`src/rtl/status_event_reporter.sv`:
```
// status_event_reporter
// Watches the upstream status vector, turns each newly-set bit into a 1-based
// index event on a valid/ready stream, buffers events that cannot be issued yet
// in a pending-bit vector, and counts events that collapse into an existing
// pending entry in a saturating merge counter.
//
// Optional feature: define STATUS_EVENT_FALL_EN to also report falling edges
// (adds evt_fall_o and a separate fall-pending vector).
//
// Ports:
//   clk_i            clock, rising edge
//   rst_i            asynchronous active-high reset
//   status_i         monitored status vector, sampled every cycle
//   evt_val_o        event valid
//   evt_ready_i      consumer ready; handshake when high with evt_val_o
//   evt_idx_o        1-based index of the reported bit
//   evt_fall_o       (STATUS_EVENT_FALL_EN only) 1 for a falling-edge event
//   pending_o        rise events detected but not yet in the output stage
//   merge_cnt_o      saturating count of merged events
//   merge_cnt_clr_i  synchronous clear of merge_cnt_o
module status_event_reporter #(
  parameter int unsigned STATUS_W = 18,
  parameter int unsigned IDX_W    = 6,
  parameter int unsigned CNT_W    = 8
) (
  input  logic                clk_i,
  input  logic                rst_i,
  input  logic [STATUS_W-1:0] status_i,
  output logic                evt_val_o,
  input  logic                evt_ready_i,
  output logic [IDX_W-1:0]    evt_idx_o,
`ifdef STATUS_EVENT_FALL_EN
  output logic                evt_fall_o,
`endif
  output logic [STATUS_W-1:0] pending_o,
  output logic [CNT_W-1:0]    merge_cnt_o,
  input  logic                merge_cnt_clr_i
);

  // Popcount of up to two STATUS_W vectors needs one bit more than IDX_W.
  localparam int unsigned POP_W = IDX_W + 1;
  localparam int unsigned SUM_W = ((CNT_W > POP_W) ? CNT_W : POP_W) + 1;
  localparam logic [CNT_W-1:0] CNT_MAX = '1;

  // Every bit must map onto a non-zero index code.
  if (STATUS_W > (2 ** IDX_W) - 1) begin : g_idx_w_check
    $error("status_event_reporter: STATUS_W does not fit the 1-based IDX_W code space");
  end

  // Index of the lowest set bit (0 when the vector is empty).
  function automatic logic [IDX_W-1:0] first_set(input logic [STATUS_W-1:0] v);
    logic [IDX_W-1:0] idx;
    idx = '0;
    for (int i = int'(STATUS_W) - 1; i >= 0; i--) begin
      if (v[i]) idx = IDX_W'(i);
    end
    return idx;
  endfunction

  function automatic logic [POP_W-1:0] popcount(input logic [STATUS_W-1:0] v);
    logic [POP_W-1:0] n;
    n = '0;
    for (int i = 0; i < int'(STATUS_W); i++) begin
      n = n + POP_W'(v[i]);
    end
    return n;
  endfunction

  logic [STATUS_W-1:0] status_q;
  logic [STATUS_W-1:0] rise_c;
  logic [STATUS_W-1:0] rise_load_c;
  logic [STATUS_W-1:0] rise_merge_c;
  logic [STATUS_W-1:0] pending_next_c;
  logic [IDX_W-1:0]    rise_idx_c;
  logic                rise_any_c;
  logic                load_c;
  logic                sel_fall_c;
  logic [IDX_W-1:0]    sel_idx_c;
  logic [POP_W-1:0]    merge_pop_c;
  logic [SUM_W-1:0]    cnt_sum_c;
  logic [CNT_W-1:0]    cnt_next_c;

`ifdef STATUS_EVENT_FALL_EN
  logic [STATUS_W-1:0] fall_pend_q;
  logic [STATUS_W-1:0] fall_c;
  logic [STATUS_W-1:0] fall_load_c;
  logic [STATUS_W-1:0] fall_merge_c;
  logic [STATUS_W-1:0] fall_next_c;
  logic [IDX_W-1:0]    fall_idx_c;
  logic                fall_any_c;
`endif

  // Edge detection, arbitration and pending/merge bookkeeping.
  always_comb begin
    rise_c     = status_i & ~status_q;
    rise_any_c = |pending_o;
    rise_idx_c = first_set(pending_o);
`ifdef STATUS_EVENT_FALL_EN
    fall_c     = ~status_i & status_q;
    fall_any_c = |fall_pend_q;
    fall_idx_c = first_set(fall_pend_q);
    // Lower index wins; on a tie the rise goes first.
    sel_fall_c = fall_any_c && (!rise_any_c || (fall_idx_c < rise_idx_c));
    load_c     = (!evt_val_o || evt_ready_i) && (rise_any_c || fall_any_c);
`else
    sel_fall_c = 1'b0;
    load_c     = (!evt_val_o || evt_ready_i) && rise_any_c;
`endif
    sel_idx_c = rise_idx_c;
    rise_load_c = '0;
    if (load_c && !sel_fall_c) rise_load_c = STATUS_W'(1) << rise_idx_c;
    // A rise on a bit that stays pending collapses into the existing entry.
    rise_merge_c   = rise_c & pending_o & ~rise_load_c;
    pending_next_c = (pending_o & ~rise_load_c) | rise_c;
    merge_pop_c    = popcount(rise_merge_c);
`ifdef STATUS_EVENT_FALL_EN
    if (sel_fall_c) sel_idx_c = fall_idx_c;
    fall_load_c = '0;
    if (load_c && sel_fall_c) fall_load_c = STATUS_W'(1) << fall_idx_c;
    fall_merge_c = fall_c & fall_pend_q & ~fall_load_c;
    fall_next_c  = (fall_pend_q & ~fall_load_c) | fall_c;
    merge_pop_c  = merge_pop_c + popcount(fall_merge_c);
`endif
    // Clear takes effect before this cycle's increment.
    cnt_sum_c  = SUM_W'(merge_cnt_clr_i ? '0 : merge_cnt_o) + SUM_W'(merge_pop_c);
    cnt_next_c = (cnt_sum_c > SUM_W'(CNT_MAX)) ? CNT_MAX : CNT_W'(cnt_sum_c);
  end

  // State and registered output stage.
  always_ff @(posedge clk_i or posedge rst_i) begin
    if (rst_i) begin
      status_q    <= '0;
      pending_o   <= '0;
      evt_val_o   <= 1'b0;
      evt_idx_o   <= '0;
      merge_cnt_o <= '0;
`ifdef STATUS_EVENT_FALL_EN
      fall_pend_q <= '0;
      evt_fall_o  <= 1'b0;
`endif
    end else begin
      status_q    <= status_i;
      pending_o   <= pending_next_c;
      merge_cnt_o <= cnt_next_c;
`ifdef STATUS_EVENT_FALL_EN
      fall_pend_q <= fall_next_c;
`endif
      if (load_c) begin
        evt_val_o <= 1'b1;
        evt_idx_o <= sel_idx_c + IDX_W'(1);
`ifdef STATUS_EVENT_FALL_EN
        evt_fall_o <= sel_fall_c;
`endif
      end else if (evt_ready_i) begin
        evt_val_o <= 1'b0;
      end
    end
  end

endmodule
```
`config.mk`:
```
export PLATFORM = asap7
export DESIGN_NAME = status_event_reporter
export DESIGN_NICKNAME = d
export VERILOG_FILES = /design/src/rtl/status_event_reporter.sv
export SDC_FILE = /design/constraint.sdc
export NUM_CORES = 1
export LEC_CHECK = 0
export BUFFER_PORTS_ARGS = -buffer_cell BUFx2_ASAP7_75t_R
export CORE_MARGIN = 1
export CORE_UTILIZATION = 55
export CORNER = WC
export CTS_BUF_LIST = BUFx16f_ASAP7_75t_R
export DETAILED_ROUTE_END_ITERATION = 16
export PLACE_DENSITY = 0.79
export SETUP_SLACK_MARGIN = 30.0
export SKIP_LAST_GASP = 1
export SYNTH_ARGS = -nofsm -noshare
export SYNTH_HDL_FRONTEND = slang
export SYNTH_SLANG_ARGS = --single-unit
```
`constraint.sdc`:
```
# times in ps, capacitances in fF
create_clock -name clk_i -period 1820 [get_ports clk_i]
set_clock_uncertainty 20 [all_clocks]
set_input_delay 182 -clock clk_i [delete_from_list [all_inputs] [get_ports clk_i]]
set_output_delay 182 -clock clk_i [all_outputs]
set_load 2 [all_outputs]
```
==> flow_summary.toml, run 1 <==
[routing]
drc_errors = 0
detailroute.via_count = 3350
routed_wirelength_microns = 930
drt_iter0_drc = 108
dr_wl_m4_microns = 107
wire_per_inst_microns = 1.86
routed_via_density = 6.70
firstDrtPassIters = 4
m2_routed_wirelength_after_detailed_routing_microns = 331
antenna_left = 0
wl_m3_microns = 458

[setup_path]
timing.critical_path.arrival_ps = 1678
setup_slack_of_the_most_critical_reg_to_reg_path_ps = 143
ff2ff_path_depth = 24
timing_worst_setup_path_type = "flip-flop to flip-flop"
worst-endpoint-required_ps = 1820
rr_startpoint = "pending_o[13]$_DFF_PP0_"
timing.rr.end = "merge_cnt_o[3]$_DFF_PP0_"
cp_max_fanout = 11
endpoint_kind = "flip-flop"
cp-start-kind = "flip-flop"

[global_route]
grt_max_degree = 30
overflow_left_after_global_routing = 0
grt_pass1_vias = 3164
grt_pass1_wl_mm = 1.50
gr-usage-all-layers_pct = 9.28

[timing]
final_number_of_max_transition_violations = 0
tightestPinTransition_ps = 218
fmax_ghz = 0.596
timing_hold_violations_final = 0
rsz_0062_raised_after_global_routing = "no"
fin_tns_setup_ps = 0
finalSetupViolations = 0
slew_headroom_pct = 31.8
fin_crit_sh_pct = 92.2
finalCriticalPeriod_ps = 1677

[clocking]
clk_root_buffer_cell = "BUFx16f_ASAP7_75t_R"
cts-buffers-inserted = 5
cts.clk_slew.worst_paths_ps = 18
htree_num_levels = 2
cts_hold_repair.buffers = 0
post_cts.resized_instances = 0
cts_sinks = 50
clock_insertion_delay_at_the_later_pin_of_the_skew_report_ps = 57
clk_path_buf_depth = 2
tritoncts = "built"
cts_setup_buffers = 0

[pwr]
switchingPower_uw = 38.7
static-leakage-power_uw = 0.548
cellInternalPower_uw = 63.0
share_seq_of_total_power_pct = 27.1
power.share.clock_pct = 24.3
p_sw_share_pct = 37.9
pwr-share-comb_pct = 48.6
power_density_over_the_cells_mw_per_mm2 = 1820
vdd_ir_drop_max_mv = 0.847

[worst_hold_path]
whs_path_depth = 1
hold-path-endpoint = "evt_idx_o[4]$_DFFE_PP0P_"
hold_crit_start = "evt_idx_o[4]$_DFFE_PP0P_"
holdCritPathClass = "flip-flop to flip-flop"

[logic_synthesis]
syn_inst = 333
synthArstFlopShare_pct = 100
ys_flop_type = "DFFASRHQNx1_ASAP7_75t_R"
yosysSeqAreaShare_pct = 40.2
synthesized_area_sq_um = 47.1
synth-warning-count = 1
netlist-cell-type-count = 39
avgSynthCellArea_sq_um = 0.142
synth_seq_cells = 50

[floorplan]
die_height_microns = 11.3
chipWidth_microns = 11.3
design.portCount = 55
core_area_sq_um = 81.8
die-area_sq_um = 127
placement_rows = 33
initial_utilization_pct = 57.6

[finish]
layout-drive-gt1-share_pct = 31.8
area.growth.synth_to_final_pct = 18.9
finalNonFillerCells = 500
insertedDiodeCount = 0
fin_nets = 468

[place]
place.detailed.hpwl_microns = 759
place.port_buffers = 53
gp_congestion = 0.605
dp_cells = 492

[outcome]
outcome = "finished clean"

[run]
max_cap_viol_count = 0
registers in the layout (all words and copies together) (netlist names):
| signal | cells |
|---|---|
| evt_idx_o | 5 |
| evt_val_o | 1 |
| merge_cnt_o | 8 |
| pending_o | 18 |
| status_q | 18 |
synthesized netlist by cell type, types with 3 or more instances:
master,instances,area [sq um]
AND2x2_ASAP7_75t_R,11,0.962
AND3x1_ASAP7_75t_R,14,1.22
AND4x1_ASAP7_75t_R,5,0.510
AND5x1_ASAP7_75t_R,3,0.350
AO21x1_ASAP7_75t_R,23,2.01
AOI211x1_ASAP7_75t_R,6,1.05
AOI21x1_ASAP7_75t_R,7,0.816
BUFx2_ASAP7_75t_R,7,0.510
DFFASRHQNx1_ASAP7_75t_R,50,19.0
FAx1_ASAP7_75t_R,13,2.65
INVx1_ASAP7_75t_R,61,2.67
NAND2x1_ASAP7_75t_R,14,1.22
NAND2x2_ASAP7_75t_R,6,0.875
NAND3x1_ASAP7_75t_R,3,0.481
NOR2x1_ASAP7_75t_R,11,0.962
OA211x2_ASAP7_75t_R,9,1.05
OA21x2_ASAP7_75t_R,15,1.53
OA22x2_ASAP7_75t_R,3,0.437
OAI21x1_ASAP7_75t_R,8,0.933
OR2x2_ASAP7_75t_R,10,0.875
OR3x1_ASAP7_75t_R,14,1.22
OR4x1_ASAP7_75t_R,6,0.612
XNOR2x2_ASAP7_75t_R,13,2.08
power by group through the flow:
stage	Sequential, uW	Combinational [uW]	Clock [uW]
CTS	27.7	50.0	25.1
finish	27.8	49.7	24.9
global placement	28.0	49.2	0
global route	27.9	52.2	25.8
floorplan	27.5	43.4	0
detailed placement	28.0	50.0	0
layout make-up:
class,count,area [sq um]
multi-input combinational,209,24.5
tap,66,1.92
clock inverter,3,0.190
sequential,50,19.0
clock buffer,5,1.60
timing repair buffer,54,3.94
tie,51,2.23
inverter,62,2.74
fill,466,25.7
metal layers:
metal | share of wire (%) | vias to the layer above | track usage (%)
M1 | - | 1219 | -
M3 | 49 | 238 | 18.4
M5 | 3.4 | 0 | 2.68
M7 | 0 | - | 0
M2 | 36 | 1860 | 21.6
M4 | 12 | 33 | 2.78
M6 | 0 | 0 | 0
how the worst max path moves through the flow:
stage / from / to / slack (ps)
final: pending_o[13]$_DFF_PP0_ / merge_cnt_o[3]$_DFF_PP0_ / 143
after global routing: pending_o[13]$_DFF_PP0_ / merge_cnt_o[5]$_DFF_PP0_ / 70
after CTS: pending_o[13]$_DFF_PP0_ / merge_cnt_o[5]$_DFF_PP0_ / 142
after detailed placement: pending_o[13]$_DFF_PP0_ / merge_cnt_o[2]$_DFF_PP0_ / 148
after global placement: pending_o[13]$_DFF_PP0_ / merge_cnt_o[3]$_DFF_PP0_ / 172
after floorplan: pending_o[13]$_DFF_PP0_ / merge_cnt_o[2]$_DFF_PP0_ / 282
cells by family after synthesis:
family	Yosys count	synth area share, %
buf+inv	72	7.67
compound gates	80	20.2
other cells	2	0.186
fa+ha+maj	15	6.19
simple gates	99	20.4
xor+xnor	15	5.14
flops	50	40.2
critical path: stages, from the launching register on:
cell,delay (ps)
DFFASRHQNx1_ASAP7_75t_R,121
OA211x2_ASAP7_75t_R,80
OA211x2_ASAP7_75t_R,53
OA211x2_ASAP7_75t_R,51
OA211x2_ASAP7_75t_R,77
AND3x1_ASAP7_75t_R,51
OR3x1_ASAP7_75t_R,55
FAx1_ASAP7_75t_R,128
FAx1_ASAP7_75t_R,85
INVx1_ASAP7_75t_R,32
FAx1_ASAP7_75t_R,66
INVx1_ASAP7_75t_R,27
FAx1_ASAP7_75t_R,96
INVx1_ASAP7_75t_R,31
FAx1_ASAP7_75t_R,130
FAx1_ASAP7_75t_R,55
INVx1_ASAP7_75t_R,41
FAx1_ASAP7_75t_R,76
INVx1_ASAP7_75t_R,33
MAJx2_ASAP7_75t_R,47
AO21x1_ASAP7_75t_R,39
AO31x2_ASAP7_75t_R,33
MAJx2_ASAP7_75t_R,47
OR4x1_ASAP7_75t_R,122
NAND2x2_ASAP7_75t_R,40
through the flow:
stage               hold WS (ps)  power [uW]  area (sq um)  util [%]  setup WS [ps]
global route                68.4         106          56.0      68.5           70.1
CTS                         66.5         103          56.0      68.5            142
finish                      66.3         102          56.0      68.5            143
detailed placement          66.5        78.0          54.3      66.3            148
floorplan                   60.3        70.9          49.3         -            282
global placement            67.1        77.3          54.3      66.3            172
layout by cell type (no fill, tap or decap):
master                   Yosys  layout
AND2x2_ASAP7_75t_R          11      11
AND3x1_ASAP7_75t_R          14      14
AND4x1_ASAP7_75t_R           5       5
AND5x1_ASAP7_75t_R           3       3
AO211x2_ASAP7_75t_R          1       1
AO21x1_ASAP7_75t_R          23      23
AO22x1_ASAP7_75t_R           1       1
AO31x2_ASAP7_75t_R           1       1
AOI211x1_ASAP7_75t_R         6       6
AOI21x1_ASAP7_75t_R          7       7
AOI221x1_ASAP7_75t_R         1       1
AOI22x1_ASAP7_75t_R          2       2
BUFx16f_ASAP7_75t_R          0       5
BUFx2_ASAP7_75t_R            7      54
DFFASRHQNx1_ASAP7_75t_R     50      50
FAx1_ASAP7_75t_R            13      13
INVx1_ASAP7_75t_R           61      60
INVx2_ASAP7_75t_R            1       4
INVx3_ASAP7_75t_R            0       1
MAJx2_ASAP7_75t_R            2       2
NAND2x1_ASAP7_75t_R         14      14
NAND2x2_ASAP7_75t_R          6       6
NAND3x1_ASAP7_75t_R          3       3
NOR2x1_ASAP7_75t_R          11      11
NOR3x1_ASAP7_75t_R           2       2
OA211x2_ASAP7_75t_R          9       9
OA21x2_ASAP7_75t_R          15      15
OA22x2_ASAP7_75t_R           3       3
OA31x2_ASAP7_75t_R           2       2
OAI21x1_ASAP7_75t_R          8       8
OAI22x1_ASAP7_75t_R          1       1
OR2x2_ASAP7_75t_R           10      10
OR3x1_ASAP7_75t_R           14      14
OR4x1_ASAP7_75t_R            6       6
TIEHIx1_ASAP7_75t_R          1      50
TIELOx1_ASAP7_75t_R          1       1
XNOR2x1_ASAP7_75t_R          1       1
XNOR2x2_ASAP7_75t_R         13      13
XOR2x2_ASAP7_75t_R           1       1
Power figures use the tool's default switching activity.
==> run 2, diff against run 1 <==
MAX_ROUTING_LAYER = M5   (was unset)
SLEW_MARGIN = 20   (was unset)
==> run 2 against run 1 <==
Sequential share of layout area about the same; power is 0.43% higher; global-route usage up 2.5 points; cell count stayed put; first-iteration DRC count is 26% lower; critical path type unchanged; critical endpoint unchanged; highest routed layer unchanged.
==> flow_summary.toml, run 2 (same netlist as run 1, synthesis figures left out) <==
[setup_path]
setup_slack_of_the_most_critical_reg_to_reg_path_ps = 160
endpoint_kind = "flip-flop"
timing_worst_setup_path_type = "flip-flop to flip-flop"
worst_setup_sp = "pending_o[13]$_DFF_PP0_"
cp_max_fanout = 11
worst-endpoint-required_ps = 1823
timing.critical_path.arrival_ps = 1662
rr_startpoint = "pending_o[13]$_DFF_PP0_"
timing.rr.end = "merge_cnt_o[3]$_DFF_PP0_"
cp-start-kind = "flip-flop"
ff2ff_path_depth = 24

[timing]
fin_crit_sh_pct = 91.2
slew_headroom_pct = 30.5
timing_hold_violations_final = 0
rsz_0062_raised_after_global_routing = "no"
tightestPinTransition_ps = 223
fmax_ghz = 0.603
finalSetupViolations = 0
final_number_of_max_transition_violations = 0
finalCriticalPeriod_ps = 1660
fin_tns_setup_ps = 0

[clocking]
tritoncts = "built"
htree_num_levels = 2
post_cts.resized_instances = 0
clk_root_buffer_cell = "BUFx16f_ASAP7_75t_R"
cts_hold_repair.buffers = 0
cts_sinks = 50
cts.clk_slew.worst_paths_ps = 17
cts-buffers-inserted = 5
clock_insertion_delay_at_the_later_pin_of_the_skew_report_ps = 58
clk_path_buf_depth = 2
cts_setup_buffers = 0

[worst_hold_path]
whs_path_depth = 1
hold_crit_start = "merge_cnt_o[7]$_DFF_PP0_"
hold-path-endpoint = "merge_cnt_o[7]$_DFF_PP0_"
holdCritPathClass = "flip-flop to flip-flop"

[pwr]
power_density_over_the_cells_mw_per_mm2 = 1830
fin_total_pwr_uw = 103
vdd_ir_drop_max_mv = 0.889
static-leakage-power_uw = 0.548

[global_route]
gr-usage-all-layers_pct = 11.8
grt.m4_usage_pct = 1.90
peak_usage_layer_in_the_global_routing_report = "M2"
grt_max_degree = 30
gr-usage-m2_pct = 22.4
grt_pass1_wl_mm = 1.48
grtUsagem3_pct = 17.9
grt_pass1_vias = 3112
overflow_left_after_global_routing = 0

[routing]
antenna_left = 0
routed_via_density = 6.56
wire_per_inst_microns = 1.79
drt_iter0_drc = 80
routed_wirelength_microns = 897
firstDrtPassIters = 4
detailroute.via_count = 3280
drc_errors = 0

[finish]
finalNonFillerCells = 500
insertedDiodeCount = 0
layout-drive-gt1-share_pct = 31.6
area.growth.synth_to_final_pct = 19.0
final_common_cell = "INVx1_ASAP7_75t_R"
most_used_cells_in_the_layout_excluding_fill_and_tap_cells = "INVx1_ASAP7_75t_R (61), BUFx2_ASAP7_75t_R (54), DFFASRHQNx1_ASAP7_75t_R (50), TIEHIx1_ASAP7_75t_R (50), AO21x1_ASAP7_75t_R (23)"
fin_nets = 468
filler_instances = 445
layout_top_registers = "pending_o: 18 flops, status_q: 18 flops, merge_cnt_o: 8 flops"

[floorplan]
die_height_microns = 11.3
design.portCount = 55
initial_utilization_pct = 57.6
placement_rows = 33
chipWidth_microns = 11.3
core_area_sq_um = 81.8
die-area_sq_um = 127

[run]
max_cap_viol_count = 0

[outcome]
outcome = "finished clean"

[place]
place.detailed.hpwl_microns = 734
place.port_buffers = 53
dp_cells = 492
gp_congestion = 0.653
run 2: worst max-delay path, cell delays in order, from the launching register on:
cell                     delay [ps]
DFFASRHQNx1_ASAP7_75t_R         120
OA211x2_ASAP7_75t_R              80
OA211x2_ASAP7_75t_R              51
OA211x2_ASAP7_75t_R              50
OA211x2_ASAP7_75t_R              76
AND3x1_ASAP7_75t_R               50
OR3x1_ASAP7_75t_R                54
FAx1_ASAP7_75t_R                124
FAx1_ASAP7_75t_R                 85
INVx1_ASAP7_75t_R                31
FAx1_ASAP7_75t_R                 64
INVx1_ASAP7_75t_R                26
FAx1_ASAP7_75t_R                 99
INVx1_ASAP7_75t_R                30
FAx1_ASAP7_75t_R                128
FAx1_ASAP7_75t_R                 53
INVx1_ASAP7_75t_R                41
FAx1_ASAP7_75t_R                 78
INVx1_ASAP7_75t_R                33
MAJx2_ASAP7_75t_R                47
AO21x1_ASAP7_75t_R               39
AO31x2_ASAP7_75t_R               33
MAJx2_ASAP7_75t_R                47
OR4x1_ASAP7_75t_R               122
NAND2x2_ASAP7_75t_R              40
run 2: worst max-delay path by stage:
stage | end | slack [ps] | depth (start not counted)
2_1_floorplan | merge_cnt_o[2]$_DFF_PP0_ | 282 | 28
3_3_place_gp | merge_cnt_o[3]$_DFF_PP0_ | 175 | 24
6_report | merge_cnt_o[3]$_DFF_PP0_ | 160 | 24
5_1_grt | merge_cnt_o[3]$_DFF_PP0_ | 92 | 24
3_5_place_dp | merge_cnt_o[2]$_DFF_PP0_ | 159 | 24
4_1_cts | merge_cnt_o[3]$_DFF_PP0_ | 155 | 24
run 2: metal layers:
metal,up-vias,routed length (microns)
M7,-,0
M3,218,437
M4,35,94
M5,0,23
M6,0,0
M1,1219,-
M2,1808,341
run 2: cell type report:
| type | instances | area (sq um) | share of cell area, % |
|---|---|---|---|
| repair buffers | 54 | 3.94 | 7.02 |
| clock buffers | 5 | 1.60 | 2.86 |
| inverters | 62 | 2.74 | 4.89 |
| well taps | 66 | 1.92 | 3.43 |
| multi-input cells | 209 | 24.5 | 43.6 |
| flip-flops and latches | 50 | 19.0 | 33.8 |
| tie cells | 51 | 2.23 | 3.98 |
| clock inverters | 3 | 0.204 | 0.364 |
run 2: power breakdown:
part / total, uW / switching, uW / internal, uW / leakage [uW]
Combinational: 50.0 / 26.6 / 23.0 / 0.379
Clock: 25.0 / 9.63 / 15.3 / 0.0382
Sequential: 27.8 / 2.87 / 24.8 / 0.131
run 2: stage by stage:
step                instance area (sq um)  setup WS, ps  util [%]  hold WS (ps)
finish                               56.1           160      68.5          68.4
global route                         56.1          91.6      68.5          71.0
CTS                                  56.1           155      68.5          67.5
detailed placement                   54.3           159      66.3          67.5
global placement                     54.3           175      66.3          66.2
floorplan                            49.3           282         -          60.3
==> run 3, diff against run 2 <==
clock period = 1530 ps   (was 1820 ps; I/O delays follow)
==> run 3 against run 2 <==
Utilization increased by 3.5 points; clock-buffer cell count unchanged; highest routed layer unchanged; cell area increased by 5.1%; die area unchanged; worst setup slack got worse by 99 ps; largest power group unchanged; combinational power increased by 24%; via count increased by 5.8%.
==> flow_summary.toml, run 3 (same netlist as run 1, synthesis figures left out) <==
[clocking]
tritoncts = "built"
clock_insertion_delay_at_the_later_pin_of_the_skew_report_ps = 57
clk_path_buf_depth = 2
cts_sinks = 50
cts_hold_repair.buffers = 0
cts-buffers-inserted = 5
cts.clk_slew.worst_paths_ps = 19
htree_num_levels = 2
clk_root_buffer_cell = "BUFx16f_ASAP7_75t_R"

[setup_path]
timing.rr.end = "merge_cnt_o[2]$_DFF_PP0_"
critPathSlowestCell = "FAx1_ASAP7_75t_R"
timing_worst_setup_path_type = "flip-flop to flip-flop"
timing.critical_path.arrival_ps = 1473
rr_startpoint = "pending_o[14]$_DFF_PP0_"
setup_slack_of_the_most_critical_reg_to_reg_path_ps = 61
cp-start-kind = "flip-flop"
worst-endpoint-required_ps = 1534
cp_max_fanout = 6
ff2ff_path_depth = 28
critical-path-top-cell-by-count = "FAx1_ASAP7_75t_R"
timing.critical_path.slowest_cell_delay_ps = 103
endpoint_kind = "flip-flop"

[timing]
finalSetupViolations = 0
final_number_of_max_transition_violations = 0
fmax_ghz = 0.681
slew_headroom_pct = 27.1
rsz_0062_raised_after_global_routing = "yes"
timing_hold_violations_final = 0
whs_ps = 63.9
finalCriticalPeriod_ps = 1469
fin_crit_sh_pct = 96.0
tightestPinTransition_ps = 233

[worst_hold_path]
whs_path_depth = 1
hold_crit_start = "evt_idx_o[4]$_DFFE_PP0P_"
hold-path-endpoint = "evt_idx_o[4]$_DFFE_PP0P_"
holdCritPathClass = "flip-flop to flip-flop"

[routing]
routed_via_density = 6.55
wire_per_inst_microns = 1.76
detailroute.via_count = 3471
drt_iter0_drc = 82
antenna_left = 0
drc_errors = 0
routed_wirelength_microns = 932
firstDrtPassIters = 2

[place]
place.detailed.hpwl_microns = 760
gp_congestion = 0.634
detailed_place.area_sq_um = 55.6
place.port_buffers = 53
dp_cells = 507

[pwr]
static-leakage-power_uw = 0.611
fin_total_pwr_uw = 126
power_density_over_the_cells_mw_per_mm2 = 2140
vdd_ir_drop_max_mv = 1.09

[finish]
layout-drive-gt1-share_pct = 37.1
filler_instances = 438
area.growth.synth_to_final_pct = 25.1
fin_nets = 498
finalNonFillerCells = 530
area_of_all_placed_cells_without_fillers_sq_um = 58.9
insertedDiodeCount = 0
most_used_cells_in_the_layout_excluding_fill_and_tap_cells = "BUFx2_ASAP7_75t_R (78), INVx1_ASAP7_75t_R (57), DFFASRHQNx1_ASAP7_75t_R (50), TIEHIx1_ASAP7_75t_R (50), AO21x1_ASAP7_75t_R (23)"
final_common_cell = "BUFx2_ASAP7_75t_R"
layout_top_registers = "pending_o: 18 flops, status_q: 18 flops, merge_cnt_o: 8 flops"
final_core_util_pct = 72.1

[global_route]
grt_pass1_wl_mm = 1.49
grt_max_degree = 19
grt_pass1_vias = 3240
overflow_left_after_global_routing = 0
gr-usage-all-layers_pct = 12.0

[floorplan]
initial_utilization_pct = 57.6
placement_rows = 33
design.portCount = 55
die-area_sq_um = 127
chipWidth_microns = 11.3
core_area_sq_um = 81.8
die_height_microns = 11.3

[run]
max_cap_viol_count = 0

[outcome]
outcome = "finished clean"
## run 3: layer usage
layer	vias to the layer above	GRT usage, %	wire length, microns
M7	-	-	0
M6	0	-	0
M5	0	1.74	25
M4	32	2.68	117
M3	243	18.8	461
M2	1917	21.7	328
M1	1279	-	-
## run 3: worst max-delay path: cells and delay by family, from the launching register on
family | cells | cell delay [ps]
DFF | 1 | 93
adders and majority gates | 8 | 543
buffers and inverters | 9 | 305
and+or+nand+nor | 3 | 116
AOI/OAI and AO/OA | 8 | 354
## run 3: per-stage QoR
stage / setup slack (ps) / TNS, ps
4_1_cts: 31.2 / 0
3_5_place_dp: -23.5 / -120
3_3_place_gp: 3.42 / 0
2_1_floorplan: 15.7 / 0
6_report: 61.4 / 0
5_1_grt: 8.52 / 0
## run 3: worst max path at each step
stage	slack [ps]	start	to	cells after the start
after floorplan	16	pending_o[13]$_DFF_PP0_	merge_cnt_o[0]$_DFF_PP0_	28
after global placement	3	pending_o[15]$_DFF_PP0_	merge_cnt_o[0]$_DFF_PP0_	26
after detailed placement	-24	pending_o[15]$_DFF_PP0_	merge_cnt_o[0]$_DFF_PP0_	26
after CTS	31	pending_o[15]$_DFF_PP0_	merge_cnt_o[1]$_DFF_PP0_	28
after global routing	9	pending_o[14]$_DFF_PP0_	merge_cnt_o[2]$_DFF_PP0_	29
final	61	pending_o[14]$_DFF_PP0_	merge_cnt_o[2]$_DFF_PP0_	28
## run 3: cell type report
class | count | area (sq um) | area share (%)
Tap cell | 66 | 1.92 | 3.26
Inverter | 62 | 2.80 | 4.75
Multi-Input combinational cell | 209 | 24.6 | 41.7
Timing Repair Buffer | 84 | 6.50 | 11.0
Clock inverter | 3 | 0.350 | 0.594
Tie cell | 51 | 2.23 | 3.78
Sequential cell | 50 | 19.0 | 32.2
Clock buffer | 5 | 1.60 | 2.72
## run 3: what timing repair did
action,in CTS,in global routing
gates resized for setup,0,10
setup endpoints to repair,6,6
pin swaps,3,19
setup buffers,3,12
## run 3: where the power goes
part           internal [uW]  switching [uW]
clock network           18.9            12.7
registers               29.4            3.13
logic                   29.0            32.7
